`src/rtl/decode_stage_pkg.sv`:
```
// Shared constants for the decode stage: RV opcodes, instruction formats,
// immediate formats and the buffered decode-field record.
package decode_stage_pkg;

   localparam logic [6:0] OPCODE_LUI    = 7'b0110111;
   localparam logic [6:0] OPCODE_AUIPC  = 7'b0010111;
   localparam logic [6:0] OPCODE_JAL    = 7'b1101111;
   localparam logic [6:0] OPCODE_JALR   = 7'b1100111;
   localparam logic [6:0] OPCODE_BRANCH = 7'b1100011;
   localparam logic [6:0] OPCODE_LOAD   = 7'b0000011;
   localparam logic [6:0] OPCODE_STORE  = 7'b0100011;
   localparam logic [6:0] OPCODE_ALUIMM = 7'b0010011;
   localparam logic [6:0] OPCODE_ALUREG = 7'b0110011;
   localparam logic [6:0] OPCODE_SYSTEM = 7'b1110011;

   typedef enum logic [2:0] {
      INST_U, INST_J, INST_I, INST_B, INST_S, INST_R, INST_UNKNOWN
   } inst_type;

   typedef enum logic [2:0] {
      IMM_I, IMM_S, IMM_B, IMM_U, IMM_J, IMM_NONE
   } imm_fmt_e;

   typedef enum logic [1:0] {
      BUF_EMPTY, BUF_ONE, BUF_TWO
   } buf_state_e;

   typedef struct packed {
      inst_type   itype;
      logic [4:0] rs1;
      logic [4:0] rs2;
      logic [4:0] rd;
      logic [6:0] opcode;
      logic [2:0] funct3;
      logic [6:0] funct7;
      logic       illegal;
   } dec_fields_t;

   localparam dec_fields_t FIELDS_RESET = '{
      itype: INST_UNKNOWN, rs1: 5'd0, rs2: 5'd0, rd: 5'd0,
      opcode: 7'd0, funct3: 3'd0, funct7: 7'd0, illegal: 1'b0
   };

   function automatic imm_fmt_e imm_fmt_of(input inst_type t);
      unique case (t)
         INST_I:  return IMM_I;
         INST_S:  return IMM_S;
         INST_B:  return IMM_B;
         INST_U:  return IMM_U;
         INST_J:  return IMM_J;
         default: return IMM_NONE;
      endcase
   endfunction

endpackage

```
`src/rtl/decode_stage_if.sv`:
```
// Upstream/downstream bundle of the decode stage; slave is the stage side,
// master is the side that feeds instructions and consumes decoded entries.
interface decode_stage_if
   import decode_stage_pkg::*;
#(
   parameter int XLEN = 32
);
   logic            flush_i;
   logic            valid_i;
   logic            ready_o;
   logic [31:0]     instruction_i;
   logic [XLEN-1:0] pc_i;
   logic            valid_o;
   logic            ready_i;
   logic [XLEN-1:0] pc_o;
   inst_type        instruction_type_o;
   logic [4:0]      rs1_o;
   logic [4:0]      rs2_o;
   logic [4:0]      rd_o;
   logic [6:0]      opcode_o;
   logic [2:0]      funct3_o;
   logic [6:0]      funct7_o;
   logic [XLEN-1:0] imm_o;
   logic            illegal_o;

   modport slave (
      input  flush_i, valid_i, instruction_i, pc_i, ready_i,
      output ready_o, valid_o, pc_o, instruction_type_o, rs1_o, rs2_o, rd_o,
             opcode_o, funct3_o, funct7_o, imm_o, illegal_o
   );

   modport master (
      output flush_i, valid_i, instruction_i, pc_i, ready_i,
      input  ready_o, valid_o, pc_o, instruction_type_o, rs1_o, rs2_o, rd_o,
             opcode_o, funct3_o, funct7_o, imm_o, illegal_o
   );
endinterface

```
`src/rtl/decode_stage_imm_gen.sv`:
```
// Combinational immediate extraction; every format sign-extends from bit 31.
module imm_gen
   import decode_stage_pkg::*;
#(
   parameter int XLEN = 32
) (
   input  logic [31:0]     instr_i,
   input  imm_fmt_e        fmt_i,
   output logic [XLEN-1:0] imm_o
);
   logic s;
   assign s = instr_i[31];

   always_comb begin
      imm_o = '0;
      unique case (fmt_i)
         IMM_I: imm_o = {{(XLEN-12){s}}, instr_i[31:20]};
         IMM_S: imm_o = {{(XLEN-12){s}}, instr_i[31:25], instr_i[11:7]};
         IMM_B: imm_o = {{(XLEN-13){s}}, instr_i[31], instr_i[7],
                         instr_i[30:25], instr_i[11:8], 1'b0};
         IMM_U: imm_o = {{(XLEN-32){s}}, instr_i[31:12], 12'b0};
         IMM_J: imm_o = {{(XLEN-21){s}}, instr_i[31], instr_i[19:12],
                         instr_i[20], instr_i[30:21], 1'b0};
         default: imm_o = '0;
      endcase
   end
endmodule

```
`src/rtl/decode_stage.sv`:
```
// RV decode stage with a 1- or 2-entry output skid buffer.
// Optional DECODE_M_EXT_EN makes ALUREG funct7=0000001 (MUL/DIV) legal.
module decode_stage
   import decode_stage_pkg::*;
#(
   parameter int XLEN       = 32,
   parameter int SKID_DEPTH = 2
) (
   input logic          clk_i,
   input logic          rst_i,
   decode_stage_if.slave bus
);
   logic [31:0]     instr;
   dec_fields_t     dec_fields;
   imm_fmt_e        dec_fmt;
   logic [XLEN-1:0] dec_imm;
   logic            funct7_ok;

   assign instr = bus.instruction_i;

`ifdef DECODE_M_EXT_EN
   assign funct7_ok = (instr[31:25] == 7'b0000000) || (instr[31:25] == 7'b0100000) ||
                      (instr[31:25] == 7'b0000001);
`else
   assign funct7_ok = (instr[31:25] == 7'b0000000) || (instr[31:25] == 7'b0100000);
`endif

   always_comb begin
      dec_fields        = FIELDS_RESET;
      dec_fields.opcode = instr[6:0];
      dec_fields.rd     = instr[11:7];
      dec_fields.funct3 = instr[14:12];
      dec_fields.rs1    = instr[19:15];
      dec_fields.rs2    = instr[24:20];
      dec_fields.funct7 = instr[31:25];
      case (instr[6:0])
         OPCODE_LUI, OPCODE_AUIPC:                      dec_fields.itype = INST_U;
         OPCODE_JAL:                                    dec_fields.itype = INST_J;
         OPCODE_JALR, OPCODE_LOAD, OPCODE_ALUIMM,
         OPCODE_SYSTEM:                                 dec_fields.itype = INST_I;
         OPCODE_BRANCH:                                 dec_fields.itype = INST_B;
         OPCODE_STORE:                                  dec_fields.itype = INST_S;
         OPCODE_ALUREG:                                 dec_fields.itype = INST_R;
         default:                                       dec_fields.itype = INST_UNKNOWN;
      endcase
      dec_fields.illegal = (instr[1:0] != 2'b11) || (dec_fields.itype == INST_UNKNOWN);
      if ((instr[6:0] == OPCODE_ALUREG) && !funct7_ok)
         dec_fields.illegal = 1'b1;
      // RV32 shift amounts are 5 bits; shamt[5] set has no meaning there.
      if ((XLEN == 32) && (instr[6:0] == OPCODE_ALUIMM) &&
          (instr[13:12] == 2'b01) && instr[25])
         dec_fields.illegal = 1'b1;
   end

   assign dec_fmt = imm_fmt_of(dec_fields.itype);

   imm_gen #(.XLEN(XLEN)) u_imm_gen (
      .instr_i (instr),
      .fmt_i   (dec_fmt),
      .imm_o   (dec_imm)
   );

   buf_state_e      state_q, state_d;
   logic            full, valid, in_fire, out_fire;
   logic            wr_head, wr_tail, head_from_tail;
   dec_fields_t     fields_q [2];
   logic [XLEN-1:0] pc_q     [2];
   logic [XLEN-1:0] imm_q    [2];

   assign full     = (SKID_DEPTH == 1) ? (state_q == BUF_ONE) : (state_q == BUF_TWO);
   assign valid    = (state_q != BUF_EMPTY);
   assign in_fire  = bus.valid_i & ~full & ~bus.flush_i;
   assign out_fire = valid & bus.ready_i & ~bus.flush_i;

   always_ff @(posedge clk_i or posedge rst_i) begin
      if (rst_i) state_q <= BUF_EMPTY;
      else       state_q <= state_d;
   end

   always_comb begin
      state_d        = state_q;
      wr_head        = 1'b0;
      wr_tail        = 1'b0;
      head_from_tail = 1'b0;
      if (bus.flush_i) begin
         state_d = BUF_EMPTY;
      end else begin
         unique case (state_q)
            BUF_EMPTY: if (in_fire) begin
               state_d = BUF_ONE;
               wr_head = 1'b1;
            end
            BUF_ONE: begin
               if (in_fire && out_fire) begin
                  wr_head = 1'b1;
               end else if (in_fire) begin
                  state_d = BUF_TWO;
                  wr_tail = 1'b1;
               end else if (out_fire) begin
                  state_d = BUF_EMPTY;
               end
            end
            BUF_TWO: if (out_fire) begin
               state_d        = BUF_ONE;
               head_from_tail = 1'b1;
            end
            default: state_d = BUF_EMPTY;
         endcase
      end
   end

   always_ff @(posedge clk_i or posedge rst_i) begin
      if (rst_i) begin
         for (int k = 0; k < 2; k++) begin
            fields_q[k] <= FIELDS_RESET;
            pc_q[k]     <= '0;
            imm_q[k]    <= '0;
         end
      end else begin
         if (head_from_tail) begin
            fields_q[0] <= fields_q[1];
            pc_q[0]     <= pc_q[1];
            imm_q[0]    <= imm_q[1];
         end else if (wr_head) begin
            fields_q[0] <= dec_fields;
            pc_q[0]     <= bus.pc_i;
            imm_q[0]    <= dec_imm;
         end
         if (wr_tail) begin
            fields_q[1] <= dec_fields;
            pc_q[1]     <= bus.pc_i;
            imm_q[1]    <= dec_imm;
         end
      end
   end

   assign bus.ready_o            = ~full;
   assign bus.valid_o            = valid;
   assign bus.pc_o               = pc_q[0];
   assign bus.imm_o              = imm_q[0];
   assign bus.instruction_type_o = fields_q[0].itype;
   assign bus.rs1_o              = fields_q[0].rs1;
   assign bus.rs2_o              = fields_q[0].rs2;
   assign bus.rd_o               = fields_q[0].rd;
   assign bus.opcode_o           = fields_q[0].opcode;
   assign bus.funct3_o           = fields_q[0].funct3;
   assign bus.funct7_o           = fields_q[0].funct7;
   assign bus.illegal_o          = fields_q[0].illegal;
endmodule

```
`src/flat_wrapper.sv`:
```
// flat-port wrapper written by rule: the top's interface ports become plain ports
module decode_stage_flat import decode_stage_pkg::*;
#(
   parameter int XLEN       = 32,
   parameter int SKID_DEPTH = 2
)
  (clk_i, rst_i, bus_flush_i, bus_valid_i, bus_instruction_i, bus_pc_i, bus_ready_i, bus_ready_o, bus_valid_o, bus_pc_o, bus_instruction_type_o, bus_rs1_o, bus_rs2_o, bus_rd_o, bus_opcode_o, bus_funct3_o, bus_funct7_o, bus_imm_o, bus_illegal_o);
  decode_stage_if #(.XLEN(XLEN)) bus_i ();
  input logic clk_i;
  input logic rst_i;
  input wire logic [$bits(bus_i.flush_i)-1:0] bus_flush_i;
  input wire logic [$bits(bus_i.valid_i)-1:0] bus_valid_i;
  input wire logic [$bits(bus_i.instruction_i)-1:0] bus_instruction_i;
  input wire logic [$bits(bus_i.pc_i)-1:0] bus_pc_i;
  input wire logic [$bits(bus_i.ready_i)-1:0] bus_ready_i;
  output wire logic [$bits(bus_i.ready_o)-1:0] bus_ready_o;
  output wire logic [$bits(bus_i.valid_o)-1:0] bus_valid_o;
  output wire logic [$bits(bus_i.pc_o)-1:0] bus_pc_o;
  output wire logic [$bits(bus_i.instruction_type_o)-1:0] bus_instruction_type_o;
  output wire logic [$bits(bus_i.rs1_o)-1:0] bus_rs1_o;
  output wire logic [$bits(bus_i.rs2_o)-1:0] bus_rs2_o;
  output wire logic [$bits(bus_i.rd_o)-1:0] bus_rd_o;
  output wire logic [$bits(bus_i.opcode_o)-1:0] bus_opcode_o;
  output wire logic [$bits(bus_i.funct3_o)-1:0] bus_funct3_o;
  output wire logic [$bits(bus_i.funct7_o)-1:0] bus_funct7_o;
  output wire logic [$bits(bus_i.imm_o)-1:0] bus_imm_o;
  output wire logic [$bits(bus_i.illegal_o)-1:0] bus_illegal_o;
  assign bus_i.flush_i = bus_flush_i;
  assign bus_i.valid_i = bus_valid_i;
  assign bus_i.instruction_i = bus_instruction_i;
  assign bus_i.pc_i = bus_pc_i;
  assign bus_i.ready_i = bus_ready_i;
  assign bus_ready_o = bus_i.ready_o;
  assign bus_valid_o = bus_i.valid_o;
  assign bus_pc_o = bus_i.pc_o;
  assign bus_instruction_type_o = bus_i.instruction_type_o;
  assign bus_rs1_o = bus_i.rs1_o;
  assign bus_rs2_o = bus_i.rs2_o;
  assign bus_rd_o = bus_i.rd_o;
  assign bus_opcode_o = bus_i.opcode_o;
  assign bus_funct3_o = bus_i.funct3_o;
  assign bus_funct7_o = bus_i.funct7_o;
  assign bus_imm_o = bus_i.imm_o;
  assign bus_illegal_o = bus_i.illegal_o;
  decode_stage #(.XLEN(XLEN), .SKID_DEPTH(SKID_DEPTH)) u_core (.clk_i(clk_i), .rst_i(rst_i), .bus(bus_i));
endmodule
```
`config.mk`:
```
export PLATFORM = ihp-sg13g2
export DESIGN_NAME = decode_stage_flat
export DESIGN_NICKNAME = d
export VERILOG_FILES = /design/src/rtl/decode_stage_pkg.sv /design/src/rtl/decode_stage_if.sv /design/src/rtl/decode_stage_imm_gen.sv /design/src/rtl/decode_stage.sv /design/src/flat_wrapper.sv
export SDC_FILE = /design/constraint.sdc
export NUM_CORES = 1
export LEC_CHECK = 0
export BUFFER_PORTS_ARGS = -buffer_cell sg13g2_buf_2
export CORE_MARGIN = 20
export CORE_UTILIZATION = 55
export CTS_CLUSTER_DIAMETER = 80
export CTS_CLUSTER_SIZE = 8
export DETAILED_ROUTE_END_ITERATION = 10
export HOLD_SLACK_MARGIN = 0.03
export PLACE_DENSITY = 0.8
export SLEW_MARGIN = 10
export SYNTH_ARGS = -nofsm -noshare
export SYNTH_HDL_FRONTEND = slang
export SYNTH_HIERARCHICAL = 1
export SYNTH_SLANG_ARGS = --single-unit
```
`constraint.sdc`:
```
create_clock -name clk_i -period 7.4 [get_ports clk_i]
set_input_delay 0.74 -clock clk_i [delete_from_list [all_inputs] [get_ports clk_i]]
set_output_delay 0.74 -clock clk_i [all_outputs]
set_load 0.005 [all_outputs]
```
`ihp-sg13g2_excerpts/config.mk`:
```
# Excerpt of ihp-sg13g2/config.mk
# A value set with ?= is a default, which the design's own settings replace.
export DONT_USE_CELLS += \
sg13g2_lgcp_1 \
sg13g2_sighold \
sg13g2_slgcp_1 \
sg13g2_dfrbp_2
export CORE_MARGIN ?= 17.5
export PLACE_DENSITY ?= 0.65
export MIN_ROUTING_LAYER    ?= Metal2
export MAX_ROUTING_LAYER    ?= Metal5
```
`ihp-sg13g2_excerpts/tech.lef`:
```
# Excerpt of ihp-sg13g2/lef/sg13g2_tech.lef
LAYER Metal2
  TYPE ROUTING ;
  DIRECTION VERTICAL ;
  PITCH 0.48 ;
  WIDTH 0.20 ;
END Metal2
LAYER Metal3
  TYPE ROUTING ;
  DIRECTION HORIZONTAL ;
  PITCH 0.42 ;
  WIDTH 0.20 ;
END Metal3
LAYER Metal4
  TYPE ROUTING ;
  DIRECTION VERTICAL ;
  PITCH 0.48 ;
  WIDTH 0.20 ;
END Metal4
LAYER Metal5
  TYPE ROUTING ;
  DIRECTION HORIZONTAL ;
  PITCH 0.42 ;
  WIDTH 0.20 ;
END Metal5
# Excerpt of ihp-sg13g2/lef/sg13g2_stdcell.lef
SITE CoreSite
  CLASS CORE ;
  SIZE 0.48 BY 3.78 ;
END CoreSite
```
`ihp-sg13g2_excerpts/setRC.tcl`:
```
# Excerpt of ihp-sg13g2/setRC.tcl
# Resistance in kohm and capacitance in pF, per um of wire. Final timing uses extracted values instead.
set_layer_rc -layer Metal2 -resistance 2.53519E-03 -capacitance 1.69121E-04
set_layer_rc -layer Metal3 -resistance 1.54329E-03 -capacitance 1.82832E-04
set_layer_rc -layer Metal4 -resistance 6.31424E-04 -capacitance 1.66454E-04
set_layer_rc -layer Metal5 -resistance 6.84051E-04 -capacitance 8.57431E-05
set_wire_rc -signal -resistance 2.07259E-03 -capacitance 1.73072E-04
set_wire_rc -clock -resistance 2.48603E-03 -capacitance 1.44812E-04
```
`ihp-sg13g2_excerpts/cells.lib`:
```
/* Excerpt of the cell library that the flow read, with its values unchanged. It holds, for a
   selection of cell families, the type with the most instances after synthesis of the first run.
   Some cells of the worst setup path after layout of the first run are included. Delay tables are
   given for some arcs of that path, cut to the rows and columns near its slews and loads. The other
   tables are samples, cut to their first index points. Everything else is left out. */
/* ihp-sg13g2/lib/sg13g2_stdcell_typ_1p20V_25C.lib */
library (sg13g2_stdcell_typ_1p20V_25C) {
  delay_model : table_lookup;
  capacitive_load_unit (1,pf);
  leakage_power_unit : "1pW";
  time_unit : "1ns";
  voltage_unit : "1V";
  nom_temperature : 25;
  nom_voltage : 1.2;
  operating_conditions (sg13g2_stdcell_typ_1p20V_25C) {
    process : 1;
    temperature : 25;
    voltage : 1.2;
  }
  lu_table_template (TIMING_DELAY_7x7ds1) {
    variable_1 : input_net_transition;
    variable_2 : total_output_net_capacitance;
  }
  power_lut_template (passive_POWER_7x1ds1) {
    variable_1 : input_transition_time;
  }
  cell (sg13g2_a21oi_1) {
    area : 9.072;
    cell_leakage_power : 114.477;
    pin (Y) {
      direction : "output";
      function : "!((A1*A2)+B1)";
      timing () {
        related_pin : "A2";
        timing_sense : negative_unate;
        timing_type : combinational;
        cell_fall (TIMING_DELAY_7x7ds1) {
          index_1 ("0.0186, 0.0966");
          index_2 ("0.001, 0.0234");
          values ( \
            "0.0437264, 0.138243", \
            "0.0725252, 0.175583" \
          );
        }
      }
    }
    pin (A1) {
      direction : "input";
      capacitance : 0.00301392;
    }
    pin (A2) {
      direction : "input";
      capacitance : 0.00304949;
    }
    pin (B1) {
      direction : "input";
      capacitance : 0.00287829;
    }
  }
  cell (sg13g2_and2_1) {
    area : 9.072;
    pin (X) {
      direction : "output";
      function : "(A*B)";
      timing () {
        related_pin : "A";
        timing_sense : positive_unate;
        timing_type : combinational;
        cell_fall (TIMING_DELAY_7x7ds1) {
          index_1 ("0.0966, 0.174, 0.3294");
          index_2 ("0.001, 0.0234, 0.039");
          values ( \
            "0.0899375, 0.147249, 0.182314", \
            "0.110853, 0.169767, 0.205039", \
            "0.140165, 0.202738, 0.237988" \
          );
        }
      }
    }
    pin (A) {
      direction : "input";
      capacitance : 0.00254256;
    }
    pin (B) {
      direction : "input";
      capacitance : 0.00253612;
    }
  }
  cell (sg13g2_buf_1) {
    area : 7.2576;
    cell_leakage_power : 110.317;
    pin (X) {
      direction : "output";
      function : "A";
    }
    pin (A) {
      direction : "input";
      capacitance : 0.00226339;
    }
  }
  cell (sg13g2_buf_2) {
    area : 9.072;
    pin (X) {
      direction : "output";
      function : "A";
      timing () {
        related_pin : "A";
        timing_sense : positive_unate;
        timing_type : combinational;
        cell_rise (TIMING_DELAY_7x7ds1) {
          index_1 ("0.0186, 0.0966, 0.174");
          index_2 ("0.001, 0.0468, 0.078");
          values ( \
            "0.0560683, 0.126202, 0.169967", \
            "0.0935084, 0.164723, 0.20844", \
            "0.117733, 0.190429, 0.234213" \
          );
        }
      }
    }
    pin (A) {
      direction : "input";
      capacitance : 0.00261926;
    }
  }
  cell (sg13g2_dfrbpq_1) {
    area : 48.9888;
    cell_leakage_power : 510.516;
    pin (Q) {
      direction : "output";
      function : "IQ";
    }
    pin (CLK) {
      direction : "input";
      capacitance : 0.00276968;
      internal_power () {
        rise_power (passive_POWER_7x1ds1) {
          index_1 ("0.0186, 0.0966");
          values ( \
            "0.0110468, 0.0106605" \
          );
        }
      }
    }
    pin (D) {
      direction : "input";
      capacitance : 0.00141962;
    }
    pin (RESET_B) {
      direction : "input";
      capacitance : 0.00508666;
    }
    ff (IQ,IQN) {
      clear : "RESET_B'";
      clocked_on : "CLK";
      next_state : "D";
    }
  }
  cell (sg13g2_mux2_1) {
    area : 18.144;
    cell_leakage_power : 246.339;
    pin (X) {
      direction : "output";
      function : "(!S*A0)+(S*A1)";
    }
    pin (A0) {
      direction : "input";
      capacitance : 0.00278055;
    }
    pin (A1) {
      direction : "input";
      capacitance : 0.00288461;
    }
    pin (S) {
      direction : "input";
      capacitance : 0.00505031;
    }
  }
  cell (sg13g2_nor3_1) {
    area : 9.072;
    pin (Y) {
      direction : "output";
      function : "!(A+B+C)";
      timing () {
        related_pin : "C";
        timing_sense : negative_unate;
        timing_type : combinational;
        cell_rise (TIMING_DELAY_7x7ds1) {
          index_1 ("0.0186, 0.0966");
          index_2 ("0.039, 0.0648");
          values ( \
            "0.392517, 0.618077", \
            "0.42247, 0.648649" \
          );
        }
      }
    }
    pin (A) {
      direction : "input";
      capacitance : 0.00301098;
    }
    pin (B) {
      direction : "input";
      capacitance : 0.00302226;
    }
    pin (C) {
      direction : "input";
      capacitance : 0.00289876;
    }
  }
}
```
# Yosys cells after proc, flatten, opt, wreduce, memory -nomap -nowiden
# Index checks and enable logic that the tools add are counted.
# Widths: inputs -> output; s select.
[totals] regBits=202 latchBits=0 mem_bits_rw=0 rom_bits=0 input_bits=69 output_inout_bits=102 word_cells=99 memories=0
[classes] add_sub_neg=0 n_mul=0 n_div=0 order_cmp=0 eq_ne=28 n_shift=0 n_mux=28 n_bitwise=6 n_reduce_logical=16
[ops] cell="$pmux 32 s5" n=1
[ops] cell="$mux 32" n=4
[ops] cell="$mux 36" n=2
[ops] cell="$eq 7x6->1 const B" n=4
[ops] cell="$eq 7x7->1 const B" n=4
[ops] cell="$pmux 3 s6" n=1
[ops] cell="$pmux 3 s5" n=1
[ops] cell="$eq 7x5->1 const B" n=2
[ops] cell="$eq 3x2->1 const B" n=4
[ops] cell="$mux 2" n=6
[ops] cell="$mux 1" n=11
[ops] cell="$eq 3x3->1 const B" n=3
[ops] cell="$eq 7x2->1 const B" n=1
[ops] cell="$logic_not 7->1" n=1
[ops] cell="$eq 3x1->1 const B" n=2
[ops] cell="$logic_not 3->1" n=2
[ops] cell="$ne 3x3->1 const B" n=2
[ops] cell="$pmux 2 s3" n=1
[ops] cell="$and 1x1->1" n=4
[ops] cell="$eq 2x1->1 const B" n=2
[ops] cell="$logic_and 1x1->1" n=4
[ops] cell="$ne 4x2->1 const B" n=1
[ops] cell="$reduce_and 4->1" n=1
[ops] cell="$reduce_bool 2->1" n=2
[ops] cell="other kinds (10)" n=12

# Logic depth before layout (Yosys ltp)
# Gate-level depths: netlist of the first run.
[depth] ltp_word=10 mapped_depth=13 ltp_nobuf=11

# By module
# The synthesis of the first run kept the hierarchy.
[modules_own_cells] mod="decode_stage" n_inst=1 cells_per_inst=832 area_per_inst_um2=17336.5 seq_area_each_um2=9895.7
[modules_own_cells] mod="imm_gen" n_inst=1 cells_per_inst=89 area_per_inst_um2=965.3 seq_area_each_um2=0.0

# Least setup slack after synthesis of the first run
# OpenSTA, ideal clock, no wires.
[synth_timing] kind="input to register" startpoint="input bus_instruction_i[2]" endpoint="register u_core.imm_q, in the netlist u_core/bus.imm_o[23]" t_arrival_ps=1910 required_time_ps=7275 setup_slack_ps=5366 stages=13 path_cell_list="buf_2 inv_1 nor2_1 a22oi_1 nor3_1 buf_8 a21o_1 a21oi_2 buf_8 a21o_1 and2_1 a21oi_1 a21oi_1"
[synth_via] elab_chain_len=9 word_cells_on_any_way=27
[synth_lines] item="from (decl)" line="flat_wrapper.sv:13" text="input wire logic [$bits(bus_i.instruction_i)-1:0] bus_instruction_i;"
[synth_lines] item="$eq 7x7->1, or another cell as far along" line="decode_stage.sv:36" text="case (instr[6:0])"
[synth_lines] item="$reduce_or 4->1 or $reduce_or 2->1 (tied branches)" line="decode_stage.sv:36"
[synth_lines] item="$pmux 3 s6 *" line="decode_stage.sv:36"
[synth_lines] item="$eq 3x1->1, or another cell as far along" line="decode_stage_pkg.sv:45" text="unique case (t)"
[synth_lines] item="$pmux 3 s5 *" line="decode_stage_pkg.sv:45"
[synth_lines] item="via u_core.dec_fmt[1]" line="decode_stage.sv:15" text="imm_fmt_e dec_fmt;"
[synth_lines] item="$eq 3x3->1, or another cell as far along" line="decode_stage_imm_gen.sv:16" text="unique case (fmt_i)"
[synth_lines] item="$pmux 32 s5 *" line="decode_stage_imm_gen.sv:16"
[synth_lines] item="via u_core.dec_imm[23]" line="decode_stage.sv:16" text="logic [XLEN-1:0] dec_imm;"
[synth_lines] item="$mux 32 *" line="decode_stage.sv:124" text="end else if (wr_head) begin"
[synth_lines] item="$mux 32 *" line="decode_stage.sv:120" text="if (head_from_tail) begin"
[synth_lines] item="to (decl)" line="decode_stage.sv:68" text="logic [XLEN-1:0] imm_q [2];"
# Mark *: on every way through the listed nets, which the timed path passes. The rest lies on a longest branch. The select of a mux whose other input is x is not followed.
# A chain may end at the register's enable or synchronous reset.

# Worst setup path after layout of the first run
[layout_timing] startpoint="input bus_instruction_i[6]" endpoint="register u_core.imm_q, in the netlist u_core/bus.imm_o[17]"
# Same word-level chain as after synthesis.

# Use of the excerpt's cells after synthesis of the first run
[synth_cells_by_type] cell_type="dfrbpq_1" n=202 area_um2=9895.7
[synth_cells_by_type] cell_type="mux2_1" n=187 area_um2=3392.9
[synth_cells_by_type] cell_type="a21oi_1" n=111 area_um2=1007.0
[synth_cells_by_type] cell_type="buf_1" n=102 area_um2=740.3
[synth_cells_by_type] cell_type="and2_1" n=56 area_um2=508.0
[synth_cells_by_type] cell_type="buf_2" n=24 area_um2=217.7
[synth_cells_by_type] cell_type="nor3_1" n=2 area_um2=18.1
[synth_cells_by_type] cell_type="types not in the excerpt (24)" n=237 area_um2=2521.9
[synth_cells_by_type] cell_type="all cells" n=921 area_um2=18301.7

# Slew, load and delay along the final worst setup path of the first run
# With extracted wires. A load is pins plus wire; the timer also models wire resistance, so a delay can differ from the table's value at that load.
[layout_launch] kind="input to register" port_arrival_ns=0.7400
[layout_arcs] cell_type="buf_2" arc="A->X" edge_in_out="rise->rise" wire_delay_in_ns=0.0001 in_slew_ns=0.0001 fanout=7 output_load_pF=0.0278 cell_delay_ns=0.0878 out_arrival_ns=0.8279
[layout_arcs] cell_type="buf_1" arc="A->X" edge_in_out="rise->rise" wire_delay_in_ns=0.0006 in_slew_ns=0.0655 fanout=6 output_load_pF=0.0246 cell_delay_ns=0.1390 out_arrival_ns=0.9674
[layout_arcs] cell_type="nor2b_1" arc="B_N->Y" edge_in_out="rise->rise" wire_delay_in_ns=0.0000 in_slew_ns=0.1064 fanout=3 output_load_pF=0.0136 cell_delay_ns=0.1820 out_arrival_ns=1.1495
[layout_arcs] cell_type="a22oi_1" arc="A1->Y" edge_in_out="rise->fall" wire_delay_in_ns=0.0001 in_slew_ns=0.1279 fanout=1 output_load_pF=0.0058 cell_delay_ns=0.1085 out_arrival_ns=1.2581
[layout_arcs] cell_type="nor3_1" arc="C->Y" edge_in_out="fall->rise" wire_delay_in_ns=0.0001 in_slew_ns=0.0797 fanout=6 output_load_pF=0.0392 cell_delay_ns=0.4166 out_arrival_ns=1.6748
[layout_arcs] cell_type="or2_2" arc="A->X" edge_in_out="rise->rise" wire_delay_in_ns=0.0014 in_slew_ns=0.5103 fanout=4 output_load_pF=0.0174 cell_delay_ns=0.2420 out_arrival_ns=1.9182
[layout_arcs] cell_type="or2_1" arc="B->X" edge_in_out="rise->rise" wire_delay_in_ns=0.0001 in_slew_ns=0.0623 fanout=2 output_load_pF=0.0119 cell_delay_ns=0.1036 out_arrival_ns=2.0218
[layout_arcs] cell_type="buf_1" arc="A->X" edge_in_out="rise->rise" wire_delay_in_ns=0.0001 in_slew_ns=0.0581 fanout=8 output_load_pF=0.0353 cell_delay_ns=0.1654 out_arrival_ns=2.1874
[layout_arcs] cell_type="nand4_1" arc="A->Y" edge_in_out="rise->fall" wire_delay_in_ns=0.0004 in_slew_ns=0.1493 fanout=2 output_load_pF=0.0092 cell_delay_ns=0.1676 out_arrival_ns=2.3554
[layout_arcs] cell_type="and2_1" arc="A->X" edge_in_out="fall->fall" wire_delay_in_ns=0.0001 in_slew_ns=0.1517 fanout=1 output_load_pF=0.0030 cell_delay_ns=0.1101 out_arrival_ns=2.4655
[layout_arcs] cell_type="a21oi_1" arc="B1->Y" edge_in_out="fall->rise" wire_delay_in_ns=0.0000 in_slew_ns=0.0250 fanout=1 output_load_pF=0.0065 cell_delay_ns=0.0797 out_arrival_ns=2.5452
[layout_arcs] cell_type="a21oi_1" arc="A2->Y" edge_in_out="rise->fall" wire_delay_in_ns=0.0001 in_slew_ns=0.0874 fanout=1 output_load_pF=0.0037 cell_delay_ns=0.0814 out_arrival_ns=2.6267
[layout_capture] t_arrival_ns=2.6267 required_time_ns=7.5639 setup_slack_ns=4.9372

==> implementation parameters, run 1 <==
Parameter                              Value

Status
  Status    finished, final reports clean

Layout
  Final instance count without filler cells    1068
  Final core area utilization    0.630
  Footprint of the multi-input gates    6720 sq um
  Design area    20400 sq um
  Most frequent standard cell in the layout excluding fill and tap cells    dfrbpq_1
  Nets    1135
  Leading cell types in the layout, fill and taps excluded    202 x dfrbpq_1, 187 x mux2_1, 170 x buf_2, 111 x a21oi_1, 103 x buf_1
  FF/Latch Area    9900 sq um
  Number of inserted filler cells in the final layout    1538
  Layout area overhead    11.3%
  Share of layout cells above drive strength 1    0.199
  Inserted Diodes    0

Logic synthesis
  Compound-Gate Fraction of Synth Area    0.0808
  Area share of the largest cell type after synthesis    0.541
  Proportion of synthesized chip area in sequential cells    0.541
  Register bit total from synthesis    202
  Top post-synthesis cells by area    dfrbpq_1 54%, mux2_1 19%, a21oi_1 5.5%
  Xor/xnor share of the synthesized area    0.000793
  Number of distinct standard cells referenced by the synthesized netlist    31
  Yosys warns    5
  Share of synthesized area spent on multiplexers    0.185
  Summed instance area of the synthesized netlist    18300 sq um
  Synthesized instance count    921
  Cell accounting for the most synthesized area    dfrbpq_1
  Fraction of the mapped netlist area in simple logic gates    0.0999
  Main combinational cell family by area after synthesis    multiplexers
  Syn avg cell area    19.9 sq um
  Most common flop cell mapped by yosys    dfrbpq_1
  Net count after synthesis    990

Floorplanning
  Core region area    32300 sq um
  Starting Density    0.566
  Die area    49500 sq um
  Number of tap instances    0
  # rows    47
  Io pins    171
  X dimension of the die    222 um
  Die extent in y    222 um

Run
  Number of max-cap violations    0

Placement
  Count of input and output buffers    170
  RD Place Congestion    0.524
  HPWL reported at the end of detailed placement    25.9 mm
  Placed inst area    19000 sq um
  Number of cells in the design after placement    1033

Critical path
  Critical path class    input pin to flip-flop
  Signal arrival time at the worst endpoint    2630 ps
  Worst setup SP type    input pin
  CP Max Fanout    8
  Category of the worst setup path capture point    flip-flop
  Worst EP required    7560 ps

Detailed routing
  Metal3 Routed Length    14.6 mm
  Number of DRC markers in iteration 0    233
  Routed length per placed instance    30.8 um
  TritonRoute pass-1 iters    4
  Residual DRC count    0
  Metal2 wire length    17.9 mm
  Routed wire length    32.9 mm
  Routed Antenna Nets    0
  Amount of wire on Metal4 after detailed routing    331 um
  Via density    6.34
  Total number of vias    6770

Clocking
  Number of levels in the clock H-tree    2
  Post-CTS repair timing setup buffer count    0
  CTS resizes    0
  Clock slew at reported path FFs    30 ps
  Hold-fix buffers, CTS    0
  TritonCTS clock tree    built
  Latest clock arrival within the worst-skew pair    300 ps
  Worst-case clock buffer depth    3
  Buffer cell driving the clock tree root    buf_8
  Clock tree sinks    202
  Num CTS Buffers    31

Timing
  Clock tree skew after final layout    9.77 ps
  Post-route minimum period    2460 ps
  Count of final setup violators    0
  Max-fanout violation count    0
  Tightest slew margin relative to the limit    0.796
  Final hold violation count    0
  Pins over their slew limit    0
  Aggregate negative setup slack    0 ps
  Top achievable clock speed    406 MHz
  Setup repair after global routing missed its margin    no
  Final period util    0.333
  Transition at the pin with the smallest max-transition slack    510 ps

Global routing
  Total track usage    0.0872
  Number of antenna violations at the first check in global routing    0
  Vias in the first global route    7193
  Global route overflow    0
  Wire length of the first global-routing pass    50.4 mm
  Largest net degree at the start of global routing    9

Pwr
  Power per Cell Area    148 nW/um^2
  Leakage power summed over all cells    900 nW
  Largest voltage drop on the vdd net    0.00185 V

Worst hold path
  Kind of path behind the tightest hold check    flip-flop to flip-flop
[worst max-delay path, cell delays in order]
cell	delay, ps
buf_2	90
buf_1	140
nor2b_1	180
a22oi_1	110
nor3_1	420
or2_2	240
or2_1	100
buf_1	170
nand4_1	170
and2_1	110
a21oi_1	80
a21oi_1	80
[through the flow]
stage | power (mW) | worst slack (ps) | hold slack, ps
after global placement | 2.10 | 4780 | 280
final | 3.01 | 4940 | 294
after detailed placement | 2.11 | 4680 | 285
after global routing | 3.11 | 4790 | 311
after floorplan | 2.02 | 3030 | 263
after CTS | 3.03 | 4990 | 292
[cell families after synthesis]
group | after synthesis
compound gates | 155
xor+xnor | 1
buf+inv | 171
flops | 202
mux | 187
simple gates | 205
[layout make-up]
class | instances | share of cell area
repair buffers | 273 | 0.112
clock buffers | 33 | 0.0682
clock inverters | 2 | 0.000891
flip-flops and latches | 202 | 0.486
multi-input cells | 548 | 0.330
inverters | 10 | 0.00267
[flip-flops by register name, indices dropped and copies added (netlist names)]
signal and cells:
u_core/fields_q 36, u_core/bus.imm_o 32, u_core/bus.pc_o 32, u_core/imm_q 32
u_core/pc_q 32, u_core/bus.funct7_o 7, u_core/bus.opcode_o 7, u_core/bus.rd_o 5
u_core/bus.rs1_o 5, u_core/bus.rs2_o 5, u_core/bus.funct3_o 3, u_core/bus.instruction_type_o 3
u_core/state_q 2, u_core/bus.illegal_o 1
[Yosys cell counts (2+ instances only)]
cell type  number
nand4_1         8
nand3b_1       12
or2_1           6
buf_2          24
a21oi_2         2
buf_8          12
inv_1          10
a22oi_1         3
nand3_1        12
nor2_1         59
and2_1         56
buf_16          2
nor2b_1        17
dfrbpq_1      202
a21o_1         14
nor4_1          6
nand2b_1        9
nor2b_2         3
mux2_1        187
o21ai_1        24
a21oi_1       111
buf_1         102
buf_4          21
nand2_1        11
nor3_1          2
[final timing paths]
kind,startpoint,to,slack [ps],depth (start not counted)
min reg2reg,u_core/fields_q[35],u_core/fields_q[35],290,2
max,bus_instruction_i[6],u_core/bus.imm_o[17],4940,12
max in group asynchronous,rst_i,u_core/bus.pc_o[31],5150,8
min in group asynchronous,rst_i,u_core/bus.pc_o[21],800,2
max reg2reg,u_core/state_q[1],u_core/pc_q[19],5330,8
min,u_core/fields_q[35],u_core/fields_q[35],290,2
[routing by layer]
metal / vias up / part of all wire / GRT usage
Metal5: - / 0.00012 / 0
Metal2: 3163 / 0.55 / 0.217
Metal3: 78 / 0.44 / 0.140
Metal1: 3527 / - / -
Metal4: 2 / 0.010 / 0
[power by group]
group,switching [mW],total [mW],internal [mW]
logic,0.126,0.296,0.169
clock network,0.313,0.911,0.598
registers,0.0690,1.80,1.73
total,0.508,3.01,2.50
No activity file was read; power rests on OpenSTA's default activity.
==> run 2, diff against run 1 <==
--- a/config.mk
+++ b/config.mk
@@ -7,12 +7,12 @@
 export LEC_CHECK = 0
 export BUFFER_PORTS_ARGS = -buffer_cell sg13g2_buf_2
 export CORE_MARGIN = 20
-export CORE_UTILIZATION = 55
+export CORE_UTILIZATION = 52
 export CTS_CLUSTER_DIAMETER = 80
 export CTS_CLUSTER_SIZE = 8
 export DETAILED_ROUTE_END_ITERATION = 10
 export HOLD_SLACK_MARGIN = 0.03
-export PLACE_DENSITY = 0.8
+export PLACE_DENSITY = 0.79
 export SLEW_MARGIN = 10
 export SYNTH_ARGS = -nofsm -noshare
 export SYNTH_HDL_FRONTEND = slang
==> constraint.sdc (replaced) <==
create_clock -name clk_i -period 2.2 [get_ports clk_i]
set_input_delay 0.22 -clock clk_i [delete_from_list [all_inputs] [get_ports clk_i]]
set_output_delay 0.22 -clock clk_i [all_outputs]
set_load 0.005 [all_outputs]
==> run 2 against run 1 <==
Compared with the run above:
- hold slack lost 220 ps
- combinational power grew to 3.4 times the previous value
- final cell count grew 2.2%
- largest cell class unchanged
- global-route usage is essentially flat
- clock power grew to 3.4 times the previous value
- via count grew 0.80%
- non-clock buffer count grew 24
- power grew to 3.4 times the previous value
- count of clock-buffer cells in the layout grew 1
- die area grew 4.7%
- flip-flop and latch count is the same
- highest routed layer is now Metal4
- sequential power grew to 3.4 times the previous value
==> implementation parameters, run 2 (synthesis gave the netlist of run 1 again) <==
Parameter                              Value

Critical path
  CP Max Fanout    8 (unchanged)
  Category of the worst setup path capture point    flip-flop
  Max stage delay on crit path    320 ps (-100 ps)
  Signal arrival time at the worst endpoint    1990 ps (-640 ps)
  Worst path cell trace    buf_2 -> buf_1 -> nor2b_1 -> a22oi_1 -> nor3_1 -> buf_1 -> nor2b_1 -> nand3b_1 -> nand3_1 -> mux2_1 -> mux2_1
  Cell type of the slowest stage on the worst timing path    nor3_1
  Worst path buffer plus inverter count    3 (unchanged)
  Critical path class    input pin to flip-flop
  Worst EP required    2370 ps (-5190 ps)
  Crit-path leading delay family    simple AND/OR/NAND/NOR gates
  Worst setup SP type    input pin

Layout
  Register containing the most flip-flops in the final layout    u_core/fields_q
  Inserted Diodes    0 (unchanged)
  Leading cell types in the layout, fill and taps excluded    202 x dfrbpq_1, 187 x mux2_1, 181 x buf_2, 112 x buf_1, 111 x a21oi_1
  Most frequent standard cell in the layout excluding fill and tap cells    dfrbpq_1
  Final core area utilization    0.608 (-0.0223)
  Flip-flop count of the largest register, all copies and words added    36 (unchanged)
  Final instance count without filler cells    1091 (+2.2%)
  Nets    1159 (+2.1%)
  Share of layout cells above drive strength 1    0.208 (+0.00956)
  Layout area overhead    12.8%

Placement
  Number of cells in the design after placement    1057 (+2.3%)
  Count of input and output buffers    170 (unchanged)
  HPWL reported at the end of detailed placement    27.2 mm (+5.0%)
  RD Place Congestion    0.535 (+2.1%)

Detailed routing
  Total number of vias    6824 (+0.80%)
  Number of DRC markers in iteration 0    255 (+9.4%)
  Metal3 Routed Length    15.4 mm (+5.2%)
  Via density    6.25 (-1.3%)
  Amount of wire on Metal4 after detailed routing    535 um (+62%)
  Routed wire length    34.7 mm (+5.5%)
  Routed Antenna Nets    0 (unchanged)
  Metal2 wire length    18.8 mm (+4.8%)
  TritonRoute pass-1 iters    4 (unchanged)
  Routed length per placed instance    31.8 um (+3.3%)
  Residual DRC count    0 (unchanged)

Clocking
  Clock slew at reported path FFs    30 ps (about the same)
  Number of levels in the clock H-tree    2 (unchanged)
  Latest clock arrival within the worst-skew pair    300 ps (about the same)
  CTS resizes    0 (unchanged)
  Num CTS Buffers    31 (unchanged)
  Worst-case clock buffer depth    3 (unchanged)
  Hold-fix buffers, CTS    0 (unchanged)
  Post-CTS repair timing setup buffer count    0 (unchanged)
  TritonCTS clock tree    built
  Clock tree sinks    202 (unchanged)
  Buffer cell driving the clock tree root    buf_8

Status
  Status    finished, final reports clean

Floorplanning
  Starting Density    0.539 (-0.0274)
  Number of tap instances    0 (unchanged)
  X dimension of the die    228 um (+2.3%)
  Core region area    34000 sq um (+5.1%)
  Die extent in y    228 um (+2.3%)
  # rows    48 (+2.1%)
  Die area    51800 sq um (+4.7%)
  Io pins    171 (unchanged)

Global routing
  Global route overflow    0 (unchanged)
  Number of antenna violations at the first check in global routing    0 (unchanged)
  Wire length of the first global-routing pass    52.9 mm (+5.0%)
  Total track usage    0.0877 (+0.000485)
  Largest net degree at the start of global routing    9 (unchanged)
  Vias in the first global route    7425 (+3.2%)

Pwr
  Power per Cell Area    495 nW/um^2 (+240%)
  Leakage power summed over all cells    983 nW (+9.2%)
  Largest voltage drop on the vdd net    0.00456 V (+150%)
  Post-route total power    10.2 mW (+240%)

Timing
  Transition at the pin with the smallest max-transition slack    388 ps (-122 ps)
  Max-fanout violation count    0 (unchanged)
  Top achievable clock speed    551 MHz
  Tightest slew margin relative to the limit    0.845 (+0.0487)
  Final hold violation count    0 (unchanged)
  WHS    77.0 ps (-217 ps)
  Clock tree skew after final layout    7.67 ps (-2.10 ps)
  Pins over their slew limit    0 (unchanged)
  Post-route minimum period    1820 ps
  Count of final setup violators    0 (unchanged)
  Final period util    0.825
  Aggregate negative setup slack    0 ps (unchanged)
  Setup repair after global routing missed its margin    no

Run
  Number of max-cap violations    0 (unchanged)

Worst hold path
  Kind of path behind the tightest hold check    input pin to flip-flop
[run 2: worst paths after layout]
kind,cells after the start,start,endpoint,slack [ps]
worst max-delay path,11,bus_instruction_i[6],u_core/bus.imm_o[11],380
worst min-delay path,2,bus_flush_i,u_core/state_q[0],80
worst max register to register,8,u_core/state_q[1],u_core/bus.pc_o[16],640
worst min register to register,2,u_core/fields_q[35],u_core/fields_q[35],300
max in group asynchronous,5,rst_i,u_core/fields_q[12],1280
min in group asynchronous,2,rst_i,u_core/pc_q[23],240
[run 2: per-layer routing]
metal   part of all wire  GRT usage  vias to the layer above
Metal1                 -          -                     3565
Metal2              0.54      0.220                     3201
Metal3              0.44      0.139                       58
Metal4             0.015   0.000767                        0
Metal5                 0          0                        -
[run 2: power by group]
group,total (mW),switching (mW),internal (mW)
combinational,1.02,0.438,0.579
sequential,6.06,0.230,5.83
clock,3.14,1.07,2.07
[run 2: cell type report]
class	count	area, sq um
Sequential cell	202	9900
Timing Repair Buffer	297	2540
Inverter	10	56.2
Multi-Input combinational cell	548	6720
Clock buffer	34	1430
Fill cell	1688	13300
[run 2: per-stage QoR]
step,setup slack [ps],area (sq um)
final,384,20600
after global routing,307,20600
after CTS,468,20600
after detailed placement,144,19200
after global placement,289,19200
after floorplan,34.0,18300
==> run 3, diff against run 2 <==
--- a/config.mk
+++ b/config.mk
@@ -7,12 +7,12 @@
 export LEC_CHECK = 0
 export BUFFER_PORTS_ARGS = -buffer_cell sg13g2_buf_2
 export CORE_MARGIN = 20
-export CORE_UTILIZATION = 52
+export CORE_UTILIZATION = 55
 export CTS_CLUSTER_DIAMETER = 80
 export CTS_CLUSTER_SIZE = 8
 export DETAILED_ROUTE_END_ITERATION = 10
 export HOLD_SLACK_MARGIN = 0.03
-export PLACE_DENSITY = 0.79
+export PLACE_DENSITY = 0.8
 export SLEW_MARGIN = 10
 export SYNTH_ARGS = -nofsm -noshare
 export SYNTH_HDL_FRONTEND = slang
==> constraint.sdc (replaced) <==
create_clock -name clk_i -period 1.88 [get_ports clk_i]
set_input_delay 0.188 -clock clk_i [delete_from_list [all_inputs] [get_ports clk_i]]
set_output_delay 0.188 -clock clk_i [all_outputs]
set_load 0.005 [all_outputs]
==> run 3 against run 2 <==
Compared with the run above:
- routed wire length is 1.7% lower
- clock skew increased by 0.54 ps
- setup slack got worse by 94 ps
- first-iteration DRC count is 12% higher
- critical path depth grew 2
- count of clock-buffer cells in the layout unchanged
- critical endpoint is now u_core/bus.imm_o[28]
==> implementation parameters, run 3 (synthesis gave the netlist of run 1 again) <==
Parameter                              Value

Layout
  Final core area utilization    0.642 (+0.0344)
  Most frequent standard cell in the layout excluding fill and tap cells    dfrbpq_1
  Design area    20800 sq um (+0.55%)
  Flip-flop count of the largest register, all copies and words added    36 (unchanged)
  Register containing the most flip-flops in the final layout    u_core/fields_q
  Inserted Diodes    0 (unchanged)
  Layout area overhead    13.4%
  Number of inserted filler cells in the final layout    1508 (-11%)
  Leading cell types in the layout, fill and taps excluded    202 x dfrbpq_1, 191 x buf_2, 187 x mux2_1, 111 x a21oi_1, 103 x buf_1
  Nets    1165 (+0.52%)
  FF/Latch Area    9900 sq um (unchanged)
  Final instance count without filler cells    1097 (+0.55%)
  Footprint of the multi-input gates    6720 sq um (unchanged)
  Share of layout cells above drive strength 1    0.220 (+0.0116)

Clocking
  Post-CTS repair timing setup buffer count    0 (unchanged)
  Worst-case clock buffer depth    3 (unchanged)
  Num CTS Buffers    31 (unchanged)
  Latest clock arrival within the worst-skew pair    300 ps (about the same)
  CTS resizes    0 (unchanged)
  TritonCTS clock tree    built
  Clock slew at reported path FFs    30 ps (about the same)
  Number of levels in the clock H-tree    2 (unchanged)
  Clock tree sinks    202 (unchanged)
  Hold-fix buffers, CTS    1 (+1)
  Buffer cell driving the clock tree root    buf_8

Timing
  Tightest slew margin relative to the limit    0.830 (-0.0147)
  Top achievable clock speed    629 MHz
  Aggregate negative setup slack    0 ps (unchanged)
  Count of final setup violators    0 (unchanged)
  Post-route minimum period    1590 ps
  Max-fanout violation count    0 (unchanged)
  Pins over their slew limit    0 (unchanged)
  Transition at the pin with the smallest max-transition slack    425 ps (+36.7 ps)
  Setup repair after global routing missed its margin    no
  Clock tree skew after final layout    8.22 ps (+0.544 ps)
  Final period util    0.846
  Final hold violation count    0 (unchanged)

Global routing
  Vias in the first global route    7356 (-0.93%)
  Metal4 capacity usage during global routing    0 (-0.000767)
  Total track usage    0.0901 (+0.00240)
  Most utilized layer in the global route result    Metal2
  Number of antenna violations at the first check in global routing    0 (unchanged)
  Wire length of the first global-routing pass    51.9 mm (-2.0%)
  Global route overflow    0 (unchanged)
  Metal3 track demand over resource in global routing    0.147 (+0.00740)
  Largest net degree at the start of global routing    9 (unchanged)
  Metal2 GRT Util    0.222 (+0.00188)

Run
  Number of max-cap violations    0 (unchanged)

Pwr
  Power per Cell Area    575 nW/um^2 (+16%)
  Leakage power summed over all cells    885 nW (-10%)
  Post-route total power    11.9 mW (+17%)
  Largest voltage drop on the vdd net    0.00673 V (+48%)

Placement
  HPWL reported at the end of detailed placement    26.7 mm (-1.8%)
  Number of cells in the design after placement    1062 (+0.47%)
  Placed inst area    19300 sq um (+0.50%)
  Count of input and output buffers    170 (unchanged)
  RD Place Congestion    0.522 (-2.4%)

Detailed routing
  Routed wire length    34.1 mm (-1.7%)
  TritonRoute pass-1 iters    4 (unchanged)
  Via density    6.28 (+0.34%)
  Routed Antenna Nets    0 (unchanged)
  Total number of vias    6885 (+0.89%)
  Number of DRC markers in iteration 0    285 (+12%)
  Residual DRC count    0 (unchanged)
  Routed length per placed instance    31.1 um (-2.2%)

Critical path
  CP Max Fanout    8 (unchanged)
  Worst path cell trace    buf_2 -> buf_1 -> nor2b_1 -> a22oi_1 -> nor3_1 -> buf_2 -> nand2_1 -> nor2_1 -> buf_1 -> a21o_1 -> and2_1 -> a21oi_1 -> a21oi_1
  Category of the worst setup path capture point    flip-flop
  Cell type of the slowest stage on the worst timing path    buf_1
  Worst EP required    2050 ps (-320 ps)
  Signal arrival time at the worst endpoint    1760 ps (-230 ps)
  Max stage delay on crit path    220 ps (-100 ps)
  Critical path class    input pin to flip-flop
  Worst setup SP type    input pin

Floorplanning
  Die area    49500 sq um (-4.5%)
  Die extent in y    222 um (-2.3%)
  # rows    47 (-2.1%)
  Core region area    32300 sq um (-4.8%)
  Number of tap instances    0 (unchanged)
  Starting Density    0.566 (+0.0274)
  X dimension of the die    222 um (-2.3%)
  Io pins    171 (unchanged)

Worst hold path
  Kind of path behind the tightest hold check    input pin to flip-flop

Status
  Status    finished, final reports clean
==> run 3: changes by cell type in the layout (fill, tap and decap cells not counted), sizes merged <==
cell         before  now
buf             331  336
dlygate4sd3       0    1
==> run 3: critical path: cells and delay by family <==
kind	cells	cell delay, ps
buffers and inverters	4	590
AND/OR/NAND/NOR	5	580
AO/OA/AOI/OAI	4	400
==> run 3: path summary, 6_finish.rpt <==
path                            cells past startpoint                    to  slack (ps)                 start
worst max-delay path                               13  u_core/bus.imm_o[28]         290  bus_instruction_i[6]
worst max register to register                      7    u_core/bus.pc_o[7]         400     u_core/state_q[1]
max in group asynchronous                           5    u_core/fields_q[8]        1110                 rst_i
min in group asynchronous                           3       u_core/pc_q[29]         300                 rst_i
worst min register to register                      2   u_core/fields_q[35]         280   u_core/fields_q[35]
worst min-delay path                                2       u_core/pc_q[16]          90          bus_pc_i[16]
==> run 3: layout make-up <==
class	count	area share
flip-flops and latches	202	0.477
multi-input cells	548	0.324
repair buffers	303	0.128
clock buffers	34	0.0691
inverters	10	0.00289
==> run 3: power breakdown <==
part / internal [mW] / switching, mW
Sequential: 6.82 / 0.270
Combinational: 0.683 / 0.505
Clock: 2.42 / 1.24
==> run 3: per-layer routing <==
| metal | wire length, um | vias to the layer above | part of all wire |
|---|---|---|---|
| Metal5 | 2 | - | 0.000059 |
| Metal2 | 18300 | 3211 | 0.54 |
| Metal4 | 389 | 2 | 0.011 |
| Metal3 | 15400 | 80 | 0.45 |
| Metal1 | - | 3592 | - |
==> run 3: metrics by stage <==
step	setup WS (ps)	hold slack [ps]
2_1_floorplan	398	241
3_3_place_gp	117	272
3_5_place_dp	39.9	283
4_1_cts	298	67.5
5_1_grt	171	59.0
6_report	290	90.5
